$ cat config.mk
export PLATFORM = asap7
export DESIGN_NAME = ndn_face_router
export DESIGN_NICKNAME = d
export VERILOG_FILES = /design/src/rtl/ndn_router_pkg.sv /design/src/rtl/ndn_rr_arbiter.sv /design/src/rtl/ndn_face_router.sv
export SDC_FILE = /design/constraint.sdc
export NUM_CORES = 1
export LEC_CHECK = 0
export BUFFER_PORTS_ARGS = -buffer_cell BUFx2_ASAP7_75t_R
export CORE_UTILIZATION = 55
export CORNER = WC
export DETAILED_ROUTE_END_ITERATION = 10
export PLACE_DENSITY_LB_ADDON = 0.25
export RECOVER_POWER = 100
export SYNTH_ARGS = -nofsm -noshare
export SYNTH_HDL_FRONTEND = slang
export SYNTH_HIERARCHICAL = 1
export SYNTH_MINIMUM_KEEP_SIZE = 0
export SYNTH_SLANG_ARGS = --single-unit
$ cat constraint.sdc
# times in ps, capacitances in fF
create_clock -name clk -period 2600 [get_ports clk]
set_clock_uncertainty 15 [all_clocks]
set_input_delay 260 -clock clk [delete_from_list [all_inputs] [get_ports clk]]
set_output_delay 260 -clock clk [all_outputs]
set_load 1 [all_outputs]
$ cat src/rtl/ndn_router_pkg.sv
// Shared types for the multi-face NDN router: event codes, FSM states and packet-type encoding.
package ndn_router_pkg;

  typedef enum logic [2:0] {
    EVT_FORWARD     = 3'd0,
    EVT_AGGREGATE   = 3'd1,
    EVT_DUPLICATE   = 3'd2,
    EVT_TABLE_FULL  = 3'd3,
    EVT_NO_ROUTE    = 3'd4,
    EVT_DATA_HIT    = 3'd5,
    EVT_UNSOLICITED = 3'd6
  } evt_code_e;

  typedef enum logic [1:0] {
    ST_IDLE,
    ST_SEARCH,
    ST_UPDATE,
    ST_EMIT
  } state_e;

  localparam logic PKT_INTEREST = 1'b1;
  localparam logic PKT_DATA     = 1'b0;

endpackage

$ cat src/rtl/ndn_rr_arbiter.sv
// Combinational round-robin pick: first requester at or after ptr, wrapping; the pointer lives in the parent.
module ndn_rr_arbiter #(
  parameter int N  = 4,
  parameter int PW = (N > 1) ? $clog2(N) : 1
) (
  input  logic [N-1:0]  req,
  input  logic [PW-1:0] ptr,
  output logic [N-1:0]  grant,
  output logic [PW-1:0] grant_idx
);

  int   w_j;
  logic w_found;

  // NOTE: every output gets a default before the loop, so no path leaves a value held and no latch is inferred.
  always_comb begin
    grant     = '0;
    grant_idx = '0;
    w_found   = 1'b0;
    w_j       = 0;
    for (int i = 0; i < N; i++) begin
      w_j = int'(ptr) + i;
      if (w_j >= N) w_j = w_j - N;
      if (!w_found && req[w_j]) begin
        w_found      = 1'b1;
        grant[w_j]   = 1'b1;
        grant_idx    = PW'(w_j);
      end
    end
  end

endmodule

$ cat src/rtl/ndn_face_router.sv
// Multi-face NDN router core: round-robin face arbitration into a shared linear-search PIT.
// Optional macro PIT_LIFETIME_EN adds per-entry lifetime counters; the default build has none.
module ndn_face_router
  import ndn_router_pkg::*;
#(
  parameter int                   NUM_FACES = 4,
  parameter int                   PREFIX_W  = 64,
  parameter int                   PIT_DEPTH = 8,
  parameter logic [NUM_FACES-1:0] FWD_MASK  = {{(NUM_FACES-1){1'b0}}, 1'b1},
  parameter int                   LIFETIME  = 1024
) (
  input  logic                            clk,
  input  logic                            rst,
  input  logic [NUM_FACES-1:0]            in_valid,
  output logic [NUM_FACES-1:0]            in_ready,
  input  logic [NUM_FACES-1:0]            in_is_interest,
  input  logic [NUM_FACES*PREFIX_W-1:0]   in_prefix,
  output logic                            out_valid,
  input  logic                            out_ready,
  output logic                            out_is_interest,
  output logic [PREFIX_W-1:0]             out_prefix,
  output logic [NUM_FACES-1:0]            out_faces,
  output logic                            evt_valid,
  output logic [2:0]                      evt_code,
  output logic [$clog2(PIT_DEPTH+1)-1:0]  pit_count
);

  localparam int FW = $clog2(NUM_FACES);
  localparam int IW = $clog2(PIT_DEPTH);
  localparam int CW = $clog2(PIT_DEPTH+1);

  state_e                r_state, w_state_next;
  logic [FW-1:0]         r_rr_ptr, r_face, w_grant_idx;
  logic [NUM_FACES-1:0]  w_grant;
  logic                  r_is_interest;
  logic [PREFIX_W-1:0]   r_prefix;
  logic [IW-1:0]         r_idx, r_hit_idx, r_free_idx;
  logic                  r_hit, r_free;
  logic                  w_accept, w_upd, w_search_done;

  logic [PIT_DEPTH-1:0]  r_valid, w_valid_next, w_expire;
  logic [CW-1:0]         r_pit_count, w_count_next;
  logic [PREFIX_W-1:0]   r_pit_prefix [PIT_DEPTH];
  logic [NUM_FACES-1:0]  r_pit_faces  [PIT_DEPTH];

  evt_code_e             w_code;
  logic                  w_emit, w_insert, w_merge, w_remove, w_hit_live;
  logic [NUM_FACES-1:0]  w_face_bit, w_hit_faces, w_fwd, w_dst;

  logic                  r_out_is_interest;
  logic [PREFIX_W-1:0]   r_out_prefix;
  logic [NUM_FACES-1:0]  r_out_faces;

  ndn_rr_arbiter #(.N(NUM_FACES), .PW(FW)) u_arb (
    .req       (in_valid),
    .ptr       (r_rr_ptr),
    .grant     (w_grant),
    .grant_idx (w_grant_idx)
  );

  assign w_accept      = (r_state == ST_IDLE) && (|in_valid);
  assign w_upd         = (r_state == ST_UPDATE);
  assign w_search_done = (r_idx == IW'(PIT_DEPTH-1));

  // NOTE: state registers use non-blocking assignment so every flop samples pre-edge values.
  always_ff @(posedge clk) begin
    if (rst) r_state <= ST_IDLE;
    else     r_state <= w_state_next;
  end

  always_comb begin
    w_state_next = r_state;
    unique case (r_state)
      ST_IDLE:   if (|in_valid)     w_state_next = ST_SEARCH;
      ST_SEARCH: if (w_search_done) w_state_next = ST_UPDATE;
      ST_UPDATE: w_state_next = w_emit ? ST_EMIT : ST_IDLE;
      ST_EMIT:   if (out_ready)     w_state_next = ST_IDLE;
      default:   w_state_next = ST_IDLE;
    endcase
  end

  always_comb begin
    in_ready        = (r_state == ST_IDLE) ? w_grant : '0;
    evt_valid       = w_upd;
    evt_code        = w_upd ? w_code : 3'd0;
    out_valid       = (r_state == ST_EMIT);
    out_is_interest = r_out_is_interest;
    out_prefix      = r_out_prefix;
    out_faces       = r_out_faces;
    pit_count       = r_pit_count;
  end

  // The hit is re-validated here: with lifetimes enabled it may have expired after being compared.
  always_comb begin
    w_face_bit  = NUM_FACES'(1) << r_face;
    w_hit_live  = r_hit && r_valid[r_hit_idx];
    w_hit_faces = r_pit_faces[r_hit_idx];
    w_fwd       = FWD_MASK & ~w_face_bit;
    w_code      = EVT_UNSOLICITED;
    w_emit      = 1'b0;
    w_insert    = 1'b0;
    w_merge     = 1'b0;
    w_remove    = 1'b0;
    w_dst       = '0;
    if (r_is_interest == PKT_INTEREST) begin
      if (w_hit_live) begin
        if ((w_hit_faces & w_face_bit) != '0) begin
          w_code = EVT_DUPLICATE;
        end else begin
          w_code  = EVT_AGGREGATE;
          w_merge = 1'b1;
        end
      end else if (w_fwd == '0) begin
        w_code = EVT_NO_ROUTE;
      end else if (!r_free) begin
        w_code = EVT_TABLE_FULL;
      end else begin
        w_code   = EVT_FORWARD;
        w_insert = 1'b1;
        w_emit   = 1'b1;
        w_dst    = w_fwd;
      end
    end else if (w_hit_live) begin
      w_code   = EVT_DATA_HIT;
      w_remove = 1'b1;
      w_dst    = w_hit_faces & ~w_face_bit;
      w_emit   = (w_dst != '0);
    end
  end

  // An UPDATE write to an entry overrides a same-cycle expiry of that entry.
  always_comb begin
    w_valid_next = r_valid & ~w_expire;
    if (w_upd && w_insert) w_valid_next[r_free_idx] = 1'b1;
    if (w_upd && w_merge)  w_valid_next[r_hit_idx]  = 1'b1;
    if (w_upd && w_remove) w_valid_next[r_hit_idx]  = 1'b0;
    w_count_next = '0;
    for (int i = 0; i < PIT_DEPTH; i++) w_count_next = w_count_next + CW'(w_valid_next[i]);
  end

  always_ff @(posedge clk) begin
    if (rst) begin
      r_rr_ptr          <= '0;
      r_face            <= '0;
      r_is_interest     <= PKT_DATA;
      r_prefix          <= '0;
      r_idx             <= '0;
      r_hit             <= 1'b0;
      r_hit_idx         <= '0;
      r_free            <= 1'b0;
      r_free_idx        <= '0;
      r_valid           <= '0;
      r_pit_count       <= '0;
      r_out_is_interest <= 1'b0;
      r_out_prefix      <= '0;
      r_out_faces       <= '0;
    end else begin
      if (w_accept) begin
        r_rr_ptr      <= (w_grant_idx == FW'(NUM_FACES-1)) ? '0 : w_grant_idx + 1'b1;
        r_face        <= w_grant_idx;
        r_is_interest <= in_is_interest[w_grant_idx];
        r_prefix      <= in_prefix[w_grant_idx*PREFIX_W +: PREFIX_W];
        r_idx         <= '0;
        r_hit         <= 1'b0;
        r_free        <= 1'b0;
      end
      if (r_state == ST_SEARCH) begin
        r_idx <= r_idx + 1'b1;
        if (r_valid[r_idx] && (r_pit_prefix[r_idx] == r_prefix)) begin
          r_hit     <= 1'b1;
          r_hit_idx <= r_idx;
        end
        if (!r_valid[r_idx] && !r_free) begin
          r_free     <= 1'b1;
          r_free_idx <= r_idx;
        end
      end
      if (w_upd && w_emit) begin
        r_out_is_interest <= r_is_interest;
        r_out_prefix      <= r_prefix;
        r_out_faces       <= w_dst;
      end
      r_valid     <= w_valid_next;
      r_pit_count <= w_count_next;
    end
  end

  // NOTE: table contents are not reset; r_valid alone decides whether an entry exists.
  always_ff @(posedge clk) begin
    if (w_upd && w_insert) begin
      r_pit_prefix[r_free_idx] <= r_prefix;
      r_pit_faces[r_free_idx]  <= w_face_bit;
    end
    if (w_upd && w_merge) r_pit_faces[r_hit_idx] <= w_hit_faces | w_face_bit;
  end

`ifdef PIT_LIFETIME_EN
  localparam int TW = (LIFETIME > 2) ? $clog2(LIFETIME) : 1;
  logic [TW-1:0] r_ttl [PIT_DEPTH];

  // An entry drops on the same edge its counter reaches zero.
  always_comb begin
    w_expire = '0;
    for (int i = 0; i < PIT_DEPTH; i++) w_expire[i] = r_valid[i] && (r_ttl[i] == TW'(1));
  end

  always_ff @(posedge clk) begin
    for (int i = 0; i < PIT_DEPTH; i++) begin
      if (w_upd && ((w_insert && (r_free_idx == IW'(i))) || (w_merge && (r_hit_idx == IW'(i)))))
        r_ttl[i] <= TW'(LIFETIME-1);
      else if (r_ttl[i] != '0)
        r_ttl[i] <= r_ttl[i] - 1'b1;
    end
  end
`else
  assign w_expire = '0;
`endif

endmodule

======== After elaboration in Yosys (flattened, before gate mapping) ========
Memory sizes are Yosys's and may differ from the RTL's. A register that Yosys moved wholly into a read port is not among the register bits.
Index checks and enable logic that the tools add are counted.
cells by class
  mux-type cells .......................... 97
  reductions and logical operators ........ 32
  order comparisons ....................... 18
  shifts and indexed selects .............. 2
  equality and inequality tests ........... 9
  bitwise gates (word level) .............. 11
  add/sub/neg operators ................... 16
operator list
  operator                                                     number
  variable part select 256 x 9 -> 64 bit                       1
  >= comparator 32 x 1 -> 1 bit, second input constant         4
  less-than comparator 32 x 4 -> 1 bit, second input constant  4
  two-way mux 32 bit                                           4
  >= comparator 32 x 4 -> 1 bit, second input constant         3
  subtractor 32 x 4 -> 32 bit, second input constant           3
  equality test 64 bit                                         1
  two-way mux 1 bit                                            45
  two-way mux 3 bit                                            11
  two-way mux 4 bit                                            8
  two-way mux 2 bit                                            12
  two-way mux 8 bit                                            3
  logical AND 1 bit                                            17
  adder 4 x 1 -> 4 bit                                         4
  OR 4 bit                                                     4
  OR 8 bit                                                     2
  less-than comparator 3 x 4 -> 1 bit, second input constant   3
  binary-select mux 1 bit (select 2 bit)                       5
  bitwise AND 4 bit                                            2
  bitwise AND 8 bit                                            1
  demux 1 bit (select 2 bit)                                   4
  NOT 8 bit                                                    1
  case mux 2 bit (4 select lines)                              1
  nonzero test 4 bit                                           2
  27 further kinds                                             40
storage, ports and cells
  flip-flop bits (word level) ............. 163
  output and inout bits ................... 82
  input port bits ......................... 267
  memory bits (writable) .................. 544
  memories kept ........................... 2
memory list
  memory        words  width  rd ports  clocked after memory_dff  write ports  line                   text
  r_pit_prefix  8      64     1         1                         1            ndn_face_router.sv:43  logic [PREFIX_W-1:0] r_pit_prefix [PIT_DEPTH];
  r_pit_faces   8      4      1         1                         1            ndn_face_router.sv:44  logic [NUM_FACES-1:0] r_pit_faces [PIT_DEPTH];

======== Depth between registers and ports, before layout ========
Gate-level depths: netlist (run 1).
  depth after elaboration ................. 19
  mapped depth ............................ 22

======== Modules after synthesis ========
The synthesis (run 1) kept the hierarchy.
modules (own cells, without submodules)
  module           instances  cells an instance  area each (um2)
  ndn_face_router  1          4340               529.516
  ndn_rr_arbiter   1          32                 3.543

======== Worst setup path before layout (run 1) ========
OpenSTA, ideal clock, no wires.
  kind .................................... register -> register
  from .................................... reg r_hit_idx[1]
  to ...................................... reg r_pit_count[3], in the netlist pit_count[3]
  arrival ................................. 1126.0 ps
  period minus slack after synthesis ...... 1169.8 ps
  required time ........................... 2556.2 ps
  stages on the path, launching flop included .. 22
  path slack .............................. 1430.2 ps
  path buffers ............................ 4
  cells stage by stage .................... DFFHQNx1 -> BUFx2 -> INVx1 -> AND2x2 -> AO21x1 -> OA21x2 -> BUFx2 -> OR3x1 -> OR4x1 -> BUFx2 -> OR2x2 -> BUFx2 -> AO32x1 -> INVx1 -> FAx1 -> INVx1 -> FAx1 -> INVx1 -> FAx1 -> OR3x1 -> OR4x1 -> INVx1
between the ends
  cells in the longest elaborated chain, start to end .. 18
  elaborated cells on any way between the ends .. 30
  classes of those cells .................. 7 x add/sub; 2 x order compare; 13 x mux; 3 x bitwise; 5 x reduce/logical
ends and longest elaborated chain
  element                                  line                    text
  start: declaration                       ndn_face_router.sv:37   logic [IW-1:0] r_idx, r_hit_idx, r_free_idx;
  start signal: assignment                 ndn_face_router.sv:171  r_hit_idx <= r_idx;
  binary-select mux 1 bit (select 3 bit)   ndn_face_router.sv:96   w_hit_live = r_hit && r_valid[r_hit_idx];
  two-way mux 1 bit (not written as such)  ndn_face_router.sv:96
  logical AND 1 bit                        ndn_face_router.sv:96
  two-way mux 1 bit                        ndn_face_router.sv:106  if (w_hit_live) begin
  two-way mux 1 bit                        ndn_face_router.sv:105  if (r_is_interest == PKT_INTEREST) begin
  logical AND 1 bit                        ndn_face_router.sv:134  if (w_upd && w_insert) w_valid_next[r_free_idx] = 1'b1;
  two-way mux 8 bit                        ndn_face_router.sv:134
  OR 8 bit (no source line)                --
  two-way mux 8 bit                        ndn_face_router.sv:135  if (w_upd && w_merge) w_valid_next[r_hit_idx] = 1'b1;
  bitwise AND 8 bit (no source line)       --
  two-way mux 8 bit *                      ndn_face_router.sv:136  if (w_upd && w_remove) w_valid_next[r_hit_idx] = 1'b0;
  net w_valid_next[0]                      ndn_face_router.sv:41   logic [PIT_DEPTH-1:0] r_valid, w_valid_next, w_expire;
  adder 1 x 1 -> 2 bit *                   ndn_face_router.sv:138  for (int i = 0; i < PIT_DEPTH; i++) w_count_next = w_count_next + CW'(w_valid_next[i]);
  adder 2 x 1 -> 3 bit *                   ndn_face_router.sv:138
  adder 3 x 1 -> 4 bit *                   ndn_face_router.sv:138
  adder 4 x 1 -> 4 bit * (4 in series)     ndn_face_router.sv:138
  end signal: assignment                   ndn_face_router.sv:184  r_pit_count <= w_count_next;
  end: declaration                         ndn_face_router.sv:42   logic [CW-1:0] r_pit_count, w_count_next;
Mark *: on every way through the listed nets, which the timed path passes. The rest lies on a longest branch. The select of a mux whose other input is x is not followed.
A chain may end at the register's enable or synchronous reset.

==> impl_metrics.py, run 1 <==
metrics = {
    "setup_path": {
        "worstSetupPathType": "reg -> reg",
        "cp_max_fanout": 79,
        "critical_path_required_ps": 2718,
        "reg2reg_depth": 10,
        "critical_path.endpoint_type": "register",
        "cp_data_arrival_time_ps": 1692,
        "worstSetupStartpointType": "register",
    },
    "outcome": {
        "status": "finished, violations left",
        "failed_checks": "max-slew violations",
    },
    "synthesis": {
        "yosys_register_bits": 713,
        "combinational_family_with_the_most_area_after_synthesis": "compound AO/OA/AOI/OAI gates",
        "yosys.cell_types.count": 38,
        "synth.cells.most_frequent": "NAND2x1 (717), DFFHQNx1 (713), OA21x2 (594)",
        "syn_nets": 4642,
        "synth_compound_gate_area_share_pct": 27.0,
        "synth_top_cell_area_share_pct": 39.0,
        "ys_warn_count": 33,
        "post_synth_instance_area_um2": 533,
        "synth_flop_cell": "DFFHQNx1",
        "ys_top_cells_by_area": "DFFHQNx1 (39%), NAND2x1 (12%), OA21x2 (11%)",
        "synth_largest_area_cell": "DFFHQNx1",
        "synth_adder_area_share_pct": 0.139,
        "synthesis.instances": 4372,
        "synth.yosys.seq_area_share_pct": 39.0,
        "syn_area_per_cell_um2": 0.122,
        "synth_xor_area_share_pct": 0.842,
        "synth.most_common_cell": "NAND2x1",
        "async_reset_ff_share_pct": 0,
        "yosys.area_share.simple_pct": 22.3,
    },
    "routing": {
        "drc": 0,
        "vias": 38800,
        "postRouteAntennaNets": 0,
        "post_drt_via_cell_ratio": 8.29,
        "avgRoutedWirePerCell_um": 2.92,
        "route.final.wire_length_um": 13700,
        "first_iter_violations": 1059,
        "number_of_iterations_in_the_first_detailed_routing_pass": 5,
    },
    "clock_network": {
        "clk_path_buf_depth": 3,
        "cts.sink_count": 713,
        "cts_resized": 0,
        "root_buffer": "BUFx8",
        "worst_skew_pair.late_latency_ps": 145,
        "cts_tree": "built",
        "cts_hold_buf": 0,
        "htree_levels": 2,
        "cts_post_setup_buffers_inserted": 0,
        "cts_buffers": 39,
        "worst_setup_hold_path_clk_slew_ps": 27,
    },
    "floorplan": {
        "boundaryPins": 349,
        "core-area_um2": 966,
        "start_util_pct": 55.2,
        "placementRows": 115,
        "fp.dieArea_um2": 1100,
        "die_w_um": 33.1,
        "die_height_um": 33.1,
    },
    "timing": {
        "layout_worst_path_cycle_share_pct": 60.5,
        "rsz0062_at_grt": "false",
        "tns_ps": 0,
        "slew_at_the_pin_closest_to_its_max_slew_limit_ps": 722,
        "finalSetupViolCount": 0,
        "post-route-min-period_ps": 1574,
        "timing.final.hold_violations": 0,
        "max_clock_freq_ghz": 0.635,
        "slew_viol_final": 1030,
        "hold-worst-slack_ps": 71.9,
        "max_slew_headroom_pct": -126,
    },
    "cells_and_area": {
        "area_growth_syn_to_layout_pct": 3.97,
        "layoutNonFillerInstCount": 4677,
        "final_util_pct": 57.4,
        "post_route_cells_drive_above_1_share_pct": 39.3,
        "antennaDiodeCount": 0,
        "nFillCells": 4969,
        "nets": 4628,
    },
    "placement": {
        "hpwlAfterDp_um": 9260,
        "gp_congestion": 0.614,
        "numPortBuffers": 348,
        "dpl.cell_count": 4605,
    },
    "min_path": {
        "whs_path_depth": 1,
        "hold_path_class": "reg -> reg",
    },
    "grt": {
        "globalRouteOverflowTotal": 0,
        "grt.total_usage_pct": 14.3,
        "first_pass_grt_wire_length_um": 19800,
        "grt_max_degree": 120,
        "grt_pass1_vias": 32700,
    },
    "power_and_ir_drop": {
        "net-switching-power_mw": 0.150,
        "pwr_density_nw_per_um2": 1020,
        "p_leak_nw": 7590,
        "switching_share_pct": 26.5,
        "power_frac_comb_pct": 17.7,
        "pwr-share-seq_pct": 48.0,
        "report.power.total_mw": 0.566,
        "vdd_ir_drop_max_mv": 0.692,
        "intPower_mw": 0.409,
        "clock_power_share_pct": 34.3,
    },
    "flow_run": {
        "max_cap_viol_count": 0,
    },
}
critical path, cell delays in order (launching register included):
cell      delay (ps)
DFFHQNx1         244
BUFx2            287
BUFx2            262
NOR2x1           145
OA211x2          104
OR4x1             73
AO32x1            55
OR5x1             71
OR5x1             99
OR4x1             73
OA211x2           57
layout make-up:
class,instances,area [µm²],share of cell area [%]
Sequential cell,713,208,37.5
Clock buffer,61,15.8,2.85
Inverter,505,22.3,4.03
Clock inverter,11,1.68,0.303
Timing Repair Buffer,407,30.1,5.43
Multi-Input combinational cell,2692,268,48.4
Tap cell,288,8.40,1.52
path summary, 6_finish.rpt:
kind | startpoint | slack, ps | endpoint
setup / recovery | register | 1026 | register
hold / removal | r_rr_ptr[0]$_SDFFE_PP0P_ | 72 | r_rr_ptr[0]$_SDFFE_PP0P_
setup reg to reg | register | 1026 | register
hold reg to reg | r_rr_ptr[0]$_SDFFE_PP0P_ | 72 | r_rr_ptr[0]$_SDFFE_PP0P_
cells by family (layout without fill, tap and decap cells):
kind of cell / Yosys count / in the layout
compound gates: 1319 / 1319
flops: 713 / 713
fa+ha+maj: 4 / 4
xor+xnor: 28 / 28
simple gates: 1341 / 1341
buf+inv: 967 / 984
cells in the final DEF (no fill, tap or decap), drive strengths merged, types with 28 or more instances in the layout:
cell,count
NAND2,717
DFFHQN,713
OA21,594
INV,514
BUF,468
OA211,404
OR3,266
AO21,132
AND2,110
OR2,84
AND3,58
OAI21,57
NOR2,49
AO221,35
OR4,34
AOI21,29
AO32,28
XNOR2,28
per-stage QoR:
| step | setup WS [ps] | cell area [µm²] |
|---|---|---|
| detailed placement | 1264 | 538 |
| global route | 1014 | 554 |
| floorplan | 1430 | 533 |
| global placement | 1279 | 538 |
| finish | 1026 | 554 |
| CTS | 1262 | 555 |
power by group through the flow:
stage	combinational [mW]	sequential, mW	clock [mW]
3_5_place_dp	0.0974	0.281	0
3_3_place_gp	0.0972	0.281	0
6_report	0.100	0.272	0.194
4_1_cts	0.0976	0.272	0.194
2_1_floorplan	0.0818	0.279	0
5_1_grt	0.103	0.272	0.201
flip-flops by register name (all words and copies together) (netlist names), named ones only:
signal,count
r_face,2
r_is_interest,1
r_free,1
r_pit_prefix,512
r_idx,3
out_faces,4
r_pit_faces,32
r_hit_idx,3
r_free_idx,3
r_state,2
r_valid,8
r_rr_ptr,2
r_prefix,64
r_hit,1
out_prefix,64
out_is_interest,1
pit_count,4
metal layers:
layer	up-vias	track usage, %	wire [µm]
M7	-	0	0
M6	0	0	0
M5	2	1.59	200
M4	196	5.78	2140
M3	3000	27.1	6150
M2	21100	35.9	5180
M1	14500	-	-
(Power assumes the default switching activity.)
==> run 2, diff against run 1 <==
clock period = 1330 ps   (was 2600 ps; I/O delays follow)
==> run 2 against run 1 <==
Compared with the run above:
- the flow still finishes with violations (max-slew violations)
- non-clock buffer count is 3 higher
- critical path depth is 7 higher
- sequential power is 95% higher
- routed wire length is 0.76% lower
- clock-buffer cell count is 2 lower
- via count is 0.28% lower
- setup slack worse by 920 ps
==> impl_metrics.py, run 2 (synthesis results as in run 1) <==
metrics = {
    "clock_network": {
        "cts_tree": "built",
        "worst_skew_pair.late_latency_ps": 141,
        "cts_buffers": 38,
        "cts.sink_count": 713,
        "clk_path_buf_depth": 3,
        "root_buffer": "BUFx8",
        "cts_post_setup_buffers_inserted": 0,
        "htree_levels": 2,
        "cts_resized": 0,
        "cts_hold_buf": 0,
        "worst_setup_hold_path_clk_slew_ps": 25,
    },
    "routing": {
        "avgRoutedWirePerCell_um": 2.90,
        "postRouteAntennaNets": 0,
        "number_of_iterations_in_the_first_detailed_routing_pass": 6,
        "first_iter_violations": 987,
        "post_drt_via_cell_ratio": 8.28,
        "m3_length_um": 6100,
        "route.final.wire_length_um": 13600,
        "routed-wl-m4_um": 2070,
        "route.layer.m2.wl_um": 5210,
        "vias": 38700,
        "drc": 0,
    },
    "setup_path": {
        "setup.worst_path.start": "r_hit_idx[1]$_SDFFE_PP0P_",
        "cp_data_arrival_time_ps": 1327,
        "cp_max_fanout": 13,
        "critical_path_required_ps": 1437,
        "worstSetupPathType": "reg -> reg",
        "crit-reg2reg-launch": "r_hit_idx[1]$_SDFFE_PP0P_",
        "worstSetupStartpointType": "register",
        "critical_path.endpoint_type": "register",
    },
    "timing": {
        "tns_ps": 0,
        "slew_viol_final": 715,
        "max_slew_headroom_pct": -97.5,
        "finalSetupViolCount": 0,
        "slew_at_the_pin_closest_to_its_max_slew_limit_ps": 632,
        "timing.final.hold_violations": 0,
        "postLayoutSetupSlackWorst_ps": 110,
        "rsz0062_at_grt": "false",
        "max_clock_freq_ghz": 0.820,
        "post-route-min-period_ps": 1220,
        "layout_worst_path_cycle_share_pct": 91.7,
    },
    "floorplan": {
        "die_height_um": 33.1,
        "die_w_um": 33.1,
        "placementRows": 115,
        "boundaryPins": 349,
        "core-area_um2": 966,
        "fp.dieArea_um2": 1100,
        "start_util_pct": 55.2,
    },
    "power_and_ir_drop": {
        "p_leak_nw": 7580,
        "pwr_density_nw_per_um2": 1950,
        "report.power.total_mw": 1.08,
        "vdd_ir_drop_max_mv": 1.30,
    },
    "placement": {
        "hpwlAfterDp_um": 9310,
        "gp_congestion": 0.630,
        "preCtsSetupSlack_ps": 123,
        "numPortBuffers": 348,
    },
    "cells_and_area": {
        "mostFrequentLayoutCells": "NAND2x1 (717), DFFHQNx1 (710), OA21x2 (594)",
        "registers.top_by_ff_count": "r_pit_prefix",
        "final_common_cell": "NAND2x1",
        "post_route_cells_drive_above_1_share_pct": 39.2,
        "max_reg_flops": 512,
        "antennaDiodeCount": 0,
        "area_growth_syn_to_layout_pct": 3.78,
        "nets": 4630,
    },
    "grt": {
        "grt_pass1_vias": 32500,
        "grt.total_usage_pct": 14.3,
        "globalRouteOverflowTotal": 0,
        "first_pass_grt_wire_length_um": 19700,
        "grt_max_degree": 89,
    },
    "flow_run": {
        "max_cap_viol_count": 0,
    },
    "min_path": {
        "worstHoldStart": "out_ready",
        "hold_path_class": "in -> reg",
    },
    "outcome": {
        "failed_checks": "max-slew violations",
        "status": "finished, violations left",
    },
}
## run 2: through the flow
step | cell area, µm² | util [%] | hold WS (ps) | instances
floorplan | 533 | - | 67.5 | 4372
detailed placement | 538 | 55.7 | 72.3 | 4608
CTS | 554 | 57.4 | 45.2 | 4673
global placement | 538 | 55.7 | 70.9 | 4608
finish | 553 | 57.3 | 52.8 | 4673
global route | 553 | 57.3 | 45.7 | 4673
## run 2: final timing paths
check,end,slack [ps],cells past startpoint
setup / recovery,pit_count[3]$_SDFF_PP0_,110,17
hold reg to reg,r_rr_ptr[0]$_SDFFE_PP0P_,72,1
hold / removal,r_state[0]$_SDFFE_PP0P_,53,4
setup reg to reg,pit_count[3]$_SDFF_PP0_,110,17
## run 2: where the power goes
part,internal (mW),switching [mW],total (mW)
Clock,0.192,0.171,0.363
Sequential,0.517,0.0111,0.530
Combinational,0.0813,0.102,0.188
Total,0.790,0.284,1.08
## run 2: worst max-delay path: stages, from the launching register on
cell      delay (ps)
DFFHQNx1         142
INVx1             53
AND2x2            54
AO21x1            39
OA21x2            54
OR3x1             58
OR4x1             82
OR2x2             75
AO32x1            71
INVx1             26
FAx1              91
INVx1             29
FAx1             112
INVx1             29
FAx1             111
OR3x1             79
OR4x1             63
INVx1             15
## run 2: per-layer routing
| metal | track usage, % | part of all wire [%] | vias to the layer above |
|---|---|---|---|
| M7 | 0 | 0 | - |
| M2 | 36.1 | 38 | 21100 |
| M6 | 0 | 0.022 | 0 |
| M1 | - | - | 14500 |
| M5 | 1.47 | 1.4 | 6 |
| M3 | 26.8 | 45 | 2889 |
| M4 | 5.58 | 15 | 214 |
## run 2: cell type report
type | instances | area (µm²)
Fill cell | 5101 | 413
Multi-Input combinational cell | 2692 | 268
Sequential cell | 713 | 208
Timing Repair Buffer | 410 | 30.5
Inverter | 505 | 22.3
Clock buffer | 59 | 15.4
Tap cell | 288 | 8.40
Clock inverter | 6 | 0.539
